===== src/rtl/uart_msg_seq.sv =====
// Message sequencer that stores MSG_NUM messages of up to MAX_LEN bytes and feeds them byte-wise to a UART TX.
// Optional macro UART_MSG_CRLF_APPEND_EN appends CR LF to every message pass.
module uart_msg_seq #(
    parameter int MSG_NUM = 4,
    parameter int MAX_LEN = 16,
    localparam int SW = $clog2(MSG_NUM),
    localparam int AW = $clog2(MAX_LEN),
    localparam int LW = $clog2(MAX_LEN + 1)
) (
    input  logic          clk,
    input  logic          rst_n,
    input  logic          wr_en,
    input  logic [SW-1:0] wr_msg,
    input  logic [AW-1:0] wr_addr,
    input  logic [7:0]    wr_data,
    input  logic          len_we,
    input  logic [LW-1:0] len_data,
    input  logic          start,
    input  logic [SW-1:0] msg_sel,
    input  logic          loop_en,
    input  logic          abort,
    input  logic          tx_done,
    output logic [7:0]    data_tx,
    output logic          send_en,
    output logic          busy,
    output logic          msg_done
);

`ifdef UART_MSG_CRLF_APPEND_EN
    typedef enum logic [2:0] {IDLE, LOAD, SEND, WAIT, CR, LF} state_t;
    typedef enum logic [1:0] {T_DATA, T_CR, T_LF} tail_t;
    tail_t tail;
`else
    typedef enum logic [1:0] {IDLE, LOAD, SEND, WAIT} state_t;
`endif

    state_t        state;
    logic [SW-1:0] sel;
    logic [AW-1:0] idx;
    logic [7:0]    mem [MSG_NUM][MAX_LEN];
    logic [LW-1:0] len_q [MSG_NUM];
    logic [LW-1:0] cur_len;
    logic [LW:0]   idx_inc;
    logic          more_bytes;

    assign cur_len    = len_q[sel];
    assign idx_inc    = (LW+1)'(idx) + (LW+1)'(1);
    assign more_bytes = idx_inc < (LW+1)'(cur_len);

    // NOTE: the byte array has no reset so it maps onto plain RAM; only the lengths are cleared.
    always_ff @(posedge clk) begin
        if (wr_en && !busy && (32'(wr_msg) < MSG_NUM) && (32'(wr_addr) < MAX_LEN))
            mem[wr_msg][wr_addr] <= wr_data;
    end

    always_ff @(posedge clk or negedge rst_n) begin
        if (!rst_n) begin
            for (int i = 0; i < MSG_NUM; i++) len_q[i] <= '0;
        end else if (len_we && !busy && (32'(wr_msg) < MSG_NUM)) begin
            len_q[wr_msg] <= (32'(len_data) > MAX_LEN) ? LW'(MAX_LEN) : len_data;
        end
    end

    // NOTE: all state here uses non-blocking assignments so every register samples pre-edge values.
    always_ff @(posedge clk or negedge rst_n) begin
        if (!rst_n) begin
            state    <= IDLE;
            sel      <= '0;
            idx      <= '0;
            data_tx  <= 8'h00;
            send_en  <= 1'b0;
            busy     <= 1'b0;
            msg_done <= 1'b0;
`ifdef UART_MSG_CRLF_APPEND_EN
            tail     <= T_DATA;
`endif
        end else begin
            send_en  <= 1'b0;
            msg_done <= 1'b0;
            if (state != IDLE && abort) begin
                state <= IDLE;
                busy  <= 1'b0;
            end else begin
                case (state)
                    IDLE: begin
                        if (start && !abort) begin
                            sel   <= msg_sel;
                            idx   <= '0;
                            busy  <= 1'b1;
                            state <= LOAD;
`ifndef UART_MSG_CRLF_APPEND_EN
                            // An empty message completes in the cycle right after acceptance.
                            if (len_q[msg_sel] == '0) msg_done <= 1'b1;
`endif
                        end
                    end
                    LOAD: begin
                        if (cur_len == '0) begin
`ifdef UART_MSG_CRLF_APPEND_EN
                            data_tx <= 8'h0D;
                            send_en <= 1'b1;
                            tail    <= T_CR;
                            state   <= SEND;
`else
                            // An empty message has nothing to repeat, so it never loops.
                            state <= IDLE;
                            busy  <= 1'b0;
`endif
                        end else begin
                            data_tx <= mem[sel][idx];
                            send_en <= 1'b1;
                            state   <= SEND;
`ifdef UART_MSG_CRLF_APPEND_EN
                            tail    <= T_DATA;
`endif
                        end
                    end
                    SEND: state <= WAIT;
                    WAIT: begin
                        if (tx_done) begin
`ifdef UART_MSG_CRLF_APPEND_EN
                            if (tail == T_LF) begin
                                msg_done <= 1'b1;
                                idx      <= '0;
                                state    <= loop_en ? LOAD : IDLE;
                                busy     <= loop_en;
                            end else if (tail == T_CR) begin
                                state <= LF;
                            end else if (more_bytes) begin
                                idx   <= idx + 1'b1;
                                state <= LOAD;
                            end else begin
                                state <= CR;
                            end
`else
                            if (more_bytes) begin
                                idx   <= idx + 1'b1;
                                state <= LOAD;
                            end else begin
                                msg_done <= 1'b1;
                                idx      <= '0;
                                state    <= loop_en ? LOAD : IDLE;
                                busy     <= loop_en;
                            end
`endif
                        end
                    end
`ifdef UART_MSG_CRLF_APPEND_EN
                    CR: begin
                        data_tx <= 8'h0D;
                        send_en <= 1'b1;
                        tail    <= T_CR;
                        state   <= SEND;
                    end
                    LF: begin
                        data_tx <= 8'h0A;
                        send_en <= 1'b1;
                        tail    <= T_LF;
                        state   <= SEND;
                    end
`endif
                    default: begin
                        state <= IDLE;
                        busy  <= 1'b0;
                    end
                endcase
            end
        end
    end

endmodule


===== config.mk =====
export PLATFORM = asap7
export DESIGN_NAME = uart_msg_seq
export DESIGN_NICKNAME = d
export VERILOG_FILES = /design/src/rtl/uart_msg_seq.sv
export SDC_FILE = /design/constraint.sdc
export NUM_CORES = 1
export LEC_CHECK = 0
export BUFFER_PORTS_ARGS = -buffer_cell BUFx2_ASAP7_75t_R
export CORE_ASPECT_RATIO = 1.25
export CORE_MARGIN = 0.5
export CORE_UTILIZATION = 50
export CORNER = WC
export DETAILED_ROUTE_END_ITERATION = 10
export MAX_ROUTING_LAYER = M5
export PLACE_DENSITY = 0.69
export SYNTH_ARGS = -nofsm -noshare
export SYNTH_HDL_FRONTEND = slang
export SYNTH_SLANG_ARGS = --single-unit

===== constraint.sdc =====
# times in ps, capacitances in fF
create_clock -name clk -period 540 [get_ports clk]
set_clock_uncertainty 5 [all_clocks]
set_input_delay 0 -clock clk [delete_from_list [all_inputs] [get_ports clk]]
set_output_delay 0 -clock clk [all_outputs]
set_load 5 [all_outputs]

==> impl_metrics.py, run 1 <==
metrics = {
    "global_route": {
        "grt_max_degree": 45,
        "grt_pass1_vias": 24000,
        "grt_pass1_wl_um": 13600,
        "grt_use_total_pct": 16.9,
        "grt_overflow": 0,
    },
    "power": {
        "power_mw": 3.98,
        "ir_drop_v": 0.00358,
        "p_sw_mw": 1.30,
        "p_per_area_nw_per_um2": 9590,
        "internal_power_mw": 2.68,
        "combPwrFrac_pct": 42.6,
        "power.share.sequential_pct": 39.2,
        "p_leak_nw": 4930,
        "power.share.clock_pct": 18.2,
        "swShare_pct": 32.5,
    },
    "synthesis": {
        "yosys.area_share.simple_pct": 22.7,
        "syn_inst": 3074,
        "yosysMostFrequentCell": "DFFHQNx1",
        "yosysTopAreaCell": "DFFHQNx1",
        "ys_types": 37,
        "syn_area_um2": 386,
        "synth_commonest_cells": "DFFHQNx1 (512), AO21x1 (434), NAND2x1 (425)",
        "ys_seq_area_share_pct": 42.5,
        "synth_comb_area_leader": "compound AO/OA/AOI/OAI gates",
        "yosys.area.top_type_share_pct": 38.7,
        "synth_seq_cells": 551,
        "yosys_most_used_dff": "DFFHQNx1",
        "syn_avg_cell_area_um2": 0.126,
        "ys_warn_count": 1,
        "synthTopCellsByArea": "DFFHQNx1 (39%), AO21x1 (9.8%), NAND2x1 (9.6%), NOR2x1 (7.7%), OA211x2 (7.1%)",
        "synth_xor_area_share_pct": 0,
        "synth_compound_area_share_pct": 26.2,
        "async_flop_share_pct": 7.08,
        "synthAdderAreaFrac_pct": 0,
    },
    "route": {
        "routed_via_density": 7.82,
        "drtIter0Drc": 556,
        "wl_per_cell_um": 2.66,
        "vias": 27000,
        "drcViolationCount": 0,
        "firstDrtPassIters": 4,
        "antenna_left": 0,
        "wl_um": 9190,
    },
    "timing": {
        "grt_setup_unrepaired": "true",
        "final.min_clock_period_ps": 565,
        "slew_viol_final": 0,
        "worst_pin_slew_ps": 267,
        "clock.fmax_mhz": 1770,
        "final.period_utilization_pct": 105,
        "worst_slack_ps": -25.1,
        "slew_headroom_pct": 16.5,
        "final-hold-violation-count": 0,
        "setup_viol": 13,
    },
    "run_status": {
        "status": "finished with violations",
        "violations": "negative setup slack",
    },
    "clock_network": {
        "clk_pin_slew_worst_paths_ps": 28,
        "cts_buffers": 30,
        "htree_levels": 1,
        "cts_tree": "built",
        "clock_tree.root_cell": "BUFx8",
        "clock_path_buffers": 3,
        "clock_latency_ps": 152,
        "clock-sinks": 551,
    },
    "critical_path": {
        "ff2ff_setup_slack_ps": -25,
        "crit_required_ps": 665,
        "r2r-start": "sel[0]",
        "crit_type": "flop to flop",
        "path_max_fanout": 12,
        "r2r_cells": 11,
        "cp-start-kind": "flop",
        "r2r_end": "data_tx[4]",
        "crit_path_end_kind": "flop",
        "critical_path_arrival_ps": 690,
    },
    "worst_hold_path": {
        "hold_class": "input port to flop",
        "hold_path_end": "mem[1][121]",
        "hp-start": "wr_data[1]",
        "whs_path_depth": 6,
    },
    "place": {
        "place.gp.congestion": 0.664,
        "dpl_cell_area_um2": 391,
        "dp_hpwl_um": 6010,
        "port_buffers": 39,
        "dp_slack_ps": -24.0,
    },
    "cells_and_area": {
        "syn2layout_area_growth_pct": 7.56,
        "nNetsFinal": 3229,
        "utilization_pct": 54.4,
        "fin_area_um2": 415,
        "fillCellCount": 3759,
        "multi_input_area_um2": 189,
        "seq_area_um2": 164,
        "drive_gt1_share_pct": 31.2,
        "antenna_cells": 0,
    },
    "flow_run": {
        "maxCapViolations": 0,
    },
    "die": {
        "rows": 114,
        "die_h_um": 32.1,
        "design.core.area_um2": 763,
        "num_io_pins": 40,
        "initial_utilization_pct": 50.6,
        "die_w_um": 25.9,
        "dieArea_um2": 829,
    },
}
worst max-delay path by stage:
stage | start | to | slack (ps) | depth (start not counted)
floorplan | sel[0] | data_tx[7] | -2 | 9
global placement | sel[0] | data_tx[7] | -23 | 9
detailed placement | sel[0] | data_tx[7] | -24 | 9
CTS | sel[0] | data_tx[4] | -23 | 9
global route | sel[0] | data_tx[4] | -33 | 11
finish | sel[0] | data_tx[4] | -25 | 11
state kept, by name, indices dropped and copies added (netlist names):
signal    cells
len_q        20
state         2
send_en       1
mem         512
busy          1
idx           4
msg_done      1
data_tx       8
sel           2
power groups by stage:
stage,clock (mW),combinational (mW),sequential [mW]
2_1_floorplan,0,1.40,1.56
3_3_place_gp,0,1.62,1.59
3_5_place_dp,0,1.63,1.59
4_1_cts,0.726,1.68,1.56
5_1_grt,0.753,1.76,1.57
6_report,0.724,1.70,1.56
cells in the final DEF (no fill, tap or decap), types with 4 or more instances in the layout:
master       instances
OAI21x1             25
AND4x1              15
OA31x2               8
OR4x1               35
INVx1              254
OR3x1               23
INVx3                5
NAND2x1            425
BUFx10               6
NOR2x1             338
BUFx16f             28
AO32x1              16
OA21x2             259
OR2x2               62
AND2x2              39
AND3x1              48
TIEHIx1             39
OA211x2            234
DFFHQNx1           512
BUFx6f              44
AO21x1             434
BUFx3               45
DFFASRHQNx1         39
AOI211x1             4
BUFx2              245
kinds of logic (layout without fill, tap and decap cells):
group / after synthesis / after routing
buffers and inverters: 535 / 647
flip-flops: 551 / 551
AND/OR/NAND/NOR: 993 / 993
AO/OA/AOI/OAI: 994 / 994
other: 1 / 39
layout make-up:
type / instances / share of cell area, %
clock buffer: 46 / 2.96
clock inverter: 10 / 0.288
inverter: 257 / 2.74
multi-input combinational: 1987 / 45.5
sequential: 551 / 39.5
tap: 228 / 1.60
tie: 39 / 0.411
timing repair buffer: 334 / 6.97
repair_timing:
item / in CTS / in global routing
setup endpoints to repair: 14 / 15
setup buffers: 4 / 0
hold buffers: 128 / 1
hold endpoints to repair: 415 / 1
pin swaps: 0 / 0
routing by layer:
layer / wire length (µm) / GRT usage, %
M6: 0 / -
M5: 235 / 2.20
M7: 0 / -
M4: 907 / 2.45
M2: 3340 / 29.9
M3: 4700 / 28.4
stage by stage:
step / setup TNS [ps] / hold WS (ps) / cells
2_1_floorplan: -5.76 / -33.2 / 3112
3_3_place_gp: -142 / 21.3 / 3263
3_5_place_dp: -203 / 22.2 / 3263
4_1_cts: -136 / 0.552 / 3451
5_1_grt: -318 / 3.10 / 3452
6_report: -183 / 3.94 / 3452
worst max-delay path, cell delays in order, from the launching register on:
cell and delay [ps]:
DFFASRHQNx1 103, BUFx6f 45, BUFx3 35, NAND2x1 12
OA211x2 57, OR4x1 66, OR3x1 58, NAND2x2 31
INVx3 15, BUFx6f 31, OR2x2 39, OA31x2 41
Note: power is estimated with default switching activity, not from simulation.
==> run 2, diff against run 1 <==
- TNS_END_PERCENT: unset -> 5
==> impl_metrics.py, run 2 (synthesis results as in run 1) <==
metrics = {
    "run_status": {
        "status": "finished with violations",
        "violations": "negative setup slack",
    },
    "timing": {
        "final.min_clock_period_ps": 581,
        "worst_slack_ps": -41.1,
        "worst_pin_slew_ps": 253,
        "slew_headroom_pct": 20.8,
        "clock.fmax_mhz": 1720,
        "final-hold-violation-count": 0,
        "final.period_utilization_pct": 108,
        "grt_setup_unrepaired": "true",
        "slew_viol_final": 0,
        "setup_viol": 14,
        "fin_setup_tns_ps": -354,
    },
    "die": {
        "die_w_um": 25.9,
        "initial_utilization_pct": 50.6,
        "design.core.area_um2": 763,
        "rows": 114,
        "dieArea_um2": 829,
        "die_h_um": 32.1,
        "num_io_pins": 40,
    },
    "power": {
        "p_leak_nw": 4970,
        "ir_drop_v": 0.00384,
        "p_per_area_nw_per_um2": 9690,
    },
    "critical_path": {
        "critical_path_arrival_ps": 704,
        "crit_type": "flop to flop",
        "path_max_fanout": 19,
        "crit_path_end_kind": "flop",
        "r2r_cells": 11,
        "ff2ff_setup_slack_ps": -41,
        "r2r-start": "sel[0]",
        "cp-start-kind": "flop",
        "r2r_end": "data_tx[4]",
        "crit_required_ps": 663,
    },
    "route": {
        "routed_via_density": 7.83,
        "antenna_left": 0,
        "wl_per_cell_um": 2.62,
        "drcViolationCount": 0,
        "wl_um": 9020,
        "firstDrtPassIters": 6,
        "vias": 26900,
        "drtIter0Drc": 666,
    },
    "cells_and_area": {
        "instances_no_fill": 3439,
        "layout_common_cells": "DFFHQNx1 (512), AO21x1 (434), NAND2x1 (425)",
        "multi_input_area_um2": 189,
        "top_register": "mem",
        "syn2layout_area_growth_pct": 8.04,
        "antenna_cells": 0,
        "seq_area_um2": 164,
        "drive_gt1_share_pct": 30.9,
        "largest_reg_flops": 512,
        "nNetsFinal": 3218,
        "top_regs": "mem: 512 flops, len_q: 20 flops, data_tx: 8 flops",
        "layout_commonest_cell": "DFFHQNx1",
        "fillCellCount": 3768,
    },
    "flow_run": {
        "maxCapViolations": 0,
    },
    "clock_network": {
        "clock_tree.root_cell": "BUFx8",
        "cts_tree": "built",
        "clock_latency_ps": 148,
        "clock_path_buffers": 3,
        "clk_pin_slew_worst_paths_ps": 26,
        "htree_levels": 1,
        "clock-sinks": 551,
        "cts_buffers": 29,
    },
    "place": {
        "dp_cells": 3251,
        "dp_hpwl_um": 5980,
        "place.gp.congestion": 0.691,
        "port_buffers": 39,
    },
    "global_route": {
        "grt_pass1_vias": 23900,
        "grt_use_total_pct": 16.6,
        "grt-busiest-layer": "M2",
        "grt_overflow": 0,
        "grt_pass1_wl_um": 13400,
        "m2_usage_pct": 29.4,
        "grtUsagem3_pct": 28.5,
        "grt_max_degree": 40,
        "m4_usage_pct": 1.93,
    },
    "worst_hold_path": {
        "whs_path_depth": 6,
        "hp-start": "wr_addr[1]",
        "hold_class": "input port to flop",
        "hold_path_end": "mem[3][87]",
    },
}
-- run 2: changes by cell type in the layout (fill, tap and decap cells not counted), sizes merged --
| cell | delta |
|---|---|
| INV | -1 |
| BUF | -12 |
-- run 2: how the worst max path moves through the flow --
| stage | start | end | slack [ps] | depth (start not counted) |
|---|---|---|---|---|
| detailed placement | sel[0] | data_tx[1] | -41 | 9 |
| global route | sel[0] | data_tx[2] | -45 | 10 |
| floorplan | sel[0] | data_tx[7] | -2 | 9 |
| finish | sel[0] | data_tx[4] | -41 | 11 |
| CTS | sel[0] | data_tx[2] | -30 | 10 |
| global placement | sel[0] | data_tx[5] | -40 | 9 |
-- run 2: repair_timing --
action                                 4_1_cts  5_1_grt
endpoints found under the hold margin      407        0
setup endpoints to repair                   14       19
setup buffers                               10        5
cloned                                       1        0
hold buffers                               119        0
pin swaps                                   10        5
-- run 2: stage by stage --
step / util (%) / hold WS [ps] / setup slack (ps) / instance area (µm²) / power (mW)
after floorplan: - / -33.2 / -1.76 / 388 / 2.96
after global routing: 54.7 / 1.14 / -44.8 / 417 / 4.15
after CTS: 54.6 / 0.0800 / -29.5 / 417 / 4.03
after detailed placement: 51.1 / 21.9 / -41.4 / 390 / 3.22
after global placement: 51.1 / 20.3 / -39.6 / 390 / 3.20
final: 54.7 / 6.49 / -41.1 / 417 / 4.04
-- run 2: area by class of cell --
class	count	area share, %
well taps	228	1.59
multi-input cells	1987	45.3
clock inverters	9	0.248
flip-flops and latches	551	39.3
clock buffers	44	3.07
tie cells	39	0.409
repair buffers	324	7.27
inverters	257	2.75
-- run 2: power by group --
| group | switching [mW] | total [mW] | internal (mW) |
|---|---|---|---|
| Clock | 0.334 | 0.739 | 0.405 |
| Combinational | 0.791 | 1.75 | 0.951 |
| Sequential | 0.180 | 1.56 | 1.38 |
-- run 2: layer usage --
metal / part of all wire, % / wire length [µm]
M2: 37 / 3350
M3: 52 / 4720
M4: 8.9 / 803
M5: 1.7 / 149
M6: 0 / 0
M7: 0 / 0
-- run 2: worst max-delay path: stages (launching register included) --
cell         delay, ps
DFFASRHQNx1        102
BUFx3               41
BUFx6f              34
BUFx12f             35
INVx11              21
BUFx12f             32
OAI21x1             19
AO21x1              38
AO21x1              35
OR4x1               66
OA211x2             70
OA31x2              39
==> run 3, diff against run 2 <==
- REMOVE_ABC_BUFFERS: unset -> 1
==> impl_metrics.py, run 3 (synthesis results as in run 1) <==
metrics = {
    "global_route": {
        "grt_max_degree": 42,
        "grt_pass1_vias": 24300,
        "grt_use_total_pct": 16.9,
        "grt_pass1_wl_um": 13600,
        "grt_overflow": 0,
    },
    "cells_and_area": {
        "utilization_pct": 54.8,
        "top_regs": "mem: 512 flops, len_q: 20 flops, data_tx: 8 flops",
        "syn2layout_area_growth_pct": 8.19,
        "fillCellCount": 3749,
        "layout_common_cells": "DFFHQNx1 (512), AO21x1 (434), NAND2x1 (422)",
        "layout_commonest_cell": "DFFHQNx1",
        "nNetsFinal": 3225,
        "top_register": "mem",
        "antenna_cells": 0,
        "largest_reg_flops": 512,
        "seq_area_um2": 164,
        "multi_input_area_um2": 189,
        "fin_area_um2": 418,
        "instances_no_fill": 3448,
        "drive_gt1_share_pct": 31.2,
    },
    "route": {
        "routed_via_density": 7.89,
        "drt-m2-wl_um": 3340,
        "antenna_left": 0,
        "drcViolationCount": 0,
        "drtIter0Drc": 667,
        "firstDrtPassIters": 4,
        "dr_wl_m3_um": 4860,
        "routed-wl-m4_um": 804,
        "wl_per_cell_um": 2.67,
        "wl_um": 9220,
        "vias": 27200,
    },
    "timing": {
        "whs_ps": 8.09,
        "final.min_clock_period_ps": 564,
        "worst_slack_ps": -23.9,
        "final.period_utilization_pct": 104,
        "final-hold-violation-count": 0,
        "slew_headroom_pct": 26.8,
        "fin_setup_tns_ps": -156,
        "slew_viol_final": 0,
        "clock.fmax_mhz": 1770,
        "grt_setup_unrepaired": "true",
        "worst_pin_slew_ps": 234,
        "setup_viol": 12,
    },
    "place": {
        "port_buffers": 39,
        "place.gp.congestion": 0.660,
        "dp_hpwl_um": 6000,
        "dp_cells": 3246,
        "dp_slack_ps": -19.3,
        "dpl_cell_area_um2": 390,
    },
    "critical_path": {
        "critical_path_arrival_ps": 696,
        "crit_type": "flop to flop",
        "path_max_fanout": 8,
        "cp-start-kind": "flop",
        "crit_required_ps": 672,
        "crit_path_end_kind": "flop",
    },
    "die": {
        "die_h_um": 32.1,
        "die_w_um": 25.9,
        "design.core.area_um2": 763,
        "rows": 114,
        "dieArea_um2": 829,
        "initial_utilization_pct": 50.6,
        "num_io_pins": 40,
    },
    "flow_run": {
        "maxCapViolations": 0,
    },
    "run_status": {
        "violations": "negative setup slack",
        "status": "finished with violations",
    },
    "clock_network": {
        "clk_pin_slew_worst_paths_ps": 26,
        "clock-sinks": 551,
        "clock_latency_ps": 152,
        "htree_levels": 1,
        "clock_path_buffers": 3,
        "cts_buffers": 30,
        "clock_tree.root_cell": "BUFx8",
        "cts_tree": "built",
    },
    "power": {
        "p_per_area_nw_per_um2": 9690,
        "power_mw": 4.05,
        "p_leak_nw": 4970,
        "ir_drop_v": 0.00349,
    },
    "worst_hold_path": {
        "hold_class": "input port to flop",
    },
}
## run 3: cell type report
class / count / share of cell area (%)
repair buffers: 329 / 7.25
well taps: 228 / 1.59
inverters: 257 / 2.77
clock inverters: 14 / 0.342
multi-input cells: 1987 / 45.3
flip-flops and latches: 551 / 39.3
clock buffers: 42 / 3.03
repair inverters: 1 / 0.0140
tie cells: 39 / 0.408
## run 3: layer usage
| layer | share of wire (%) | up-vias | global-route usage (%) |
|---|---|---|---|
| M1 | - | 10400 | - |
| M2 | 36 | 15200 | 29.8 |
| M5 | 2.3 | 0 | 2.25 |
| M4 | 8.7 | 145 | 1.24 |
| M6 | 0 | 0 | - |
| M3 | 53 | 1501 | 29.3 |
| M7 | 0 | - | - |
## run 3: critical path, stage by stage, from the launching register on
cell	delay, ps
DFFASRHQNx1	88
BUFx6f	42
BUFx12f	36
BUFx12f	31
NAND2x1	12
OA211x2	53
OR3x1	46
AO32x1	53
OR4x1	69
OA211x2	69
OA31x2	39
## run 3: final timing paths
check / start / endpoint / slack, ps / cells past startpoint
min in group asynchronous: rst_n / send_en / 25 / 8
max in group asynchronous: rst_n / len_q[12] / 429 / 8
min reg2reg: mem[1][113] / mem[1][113] / 91 / 2
max reg2reg: sel[0] / data_tx[3] / -24 / 10
min: wr_data[5] / mem[1][37] / 8 / 5
max: sel[0] / data_tx[3] / -24 / 10
## run 3: where the power goes
group	switching, mW	leakage [nW]	total, mW	internal, mW
Combinational	0.790	2910	1.74	0.951
Clock	0.342	295	0.747	0.405
Sequential	0.181	1760	1.56	1.38
Total	1.31	4970	4.05	2.73
## run 3: repair_timing
| action | 4_1_cts | 5_1_grt |
|---|---|---|
| hold endpoints to repair | 434 | 0 |
| pin swaps | 7 | 11 |
| setup buffers | 7 | 3 |
| endpoints found under the setup margin | 12 | 25 |
| hold buffers | 128 | 0 |
| cloned | 3 | 5 |
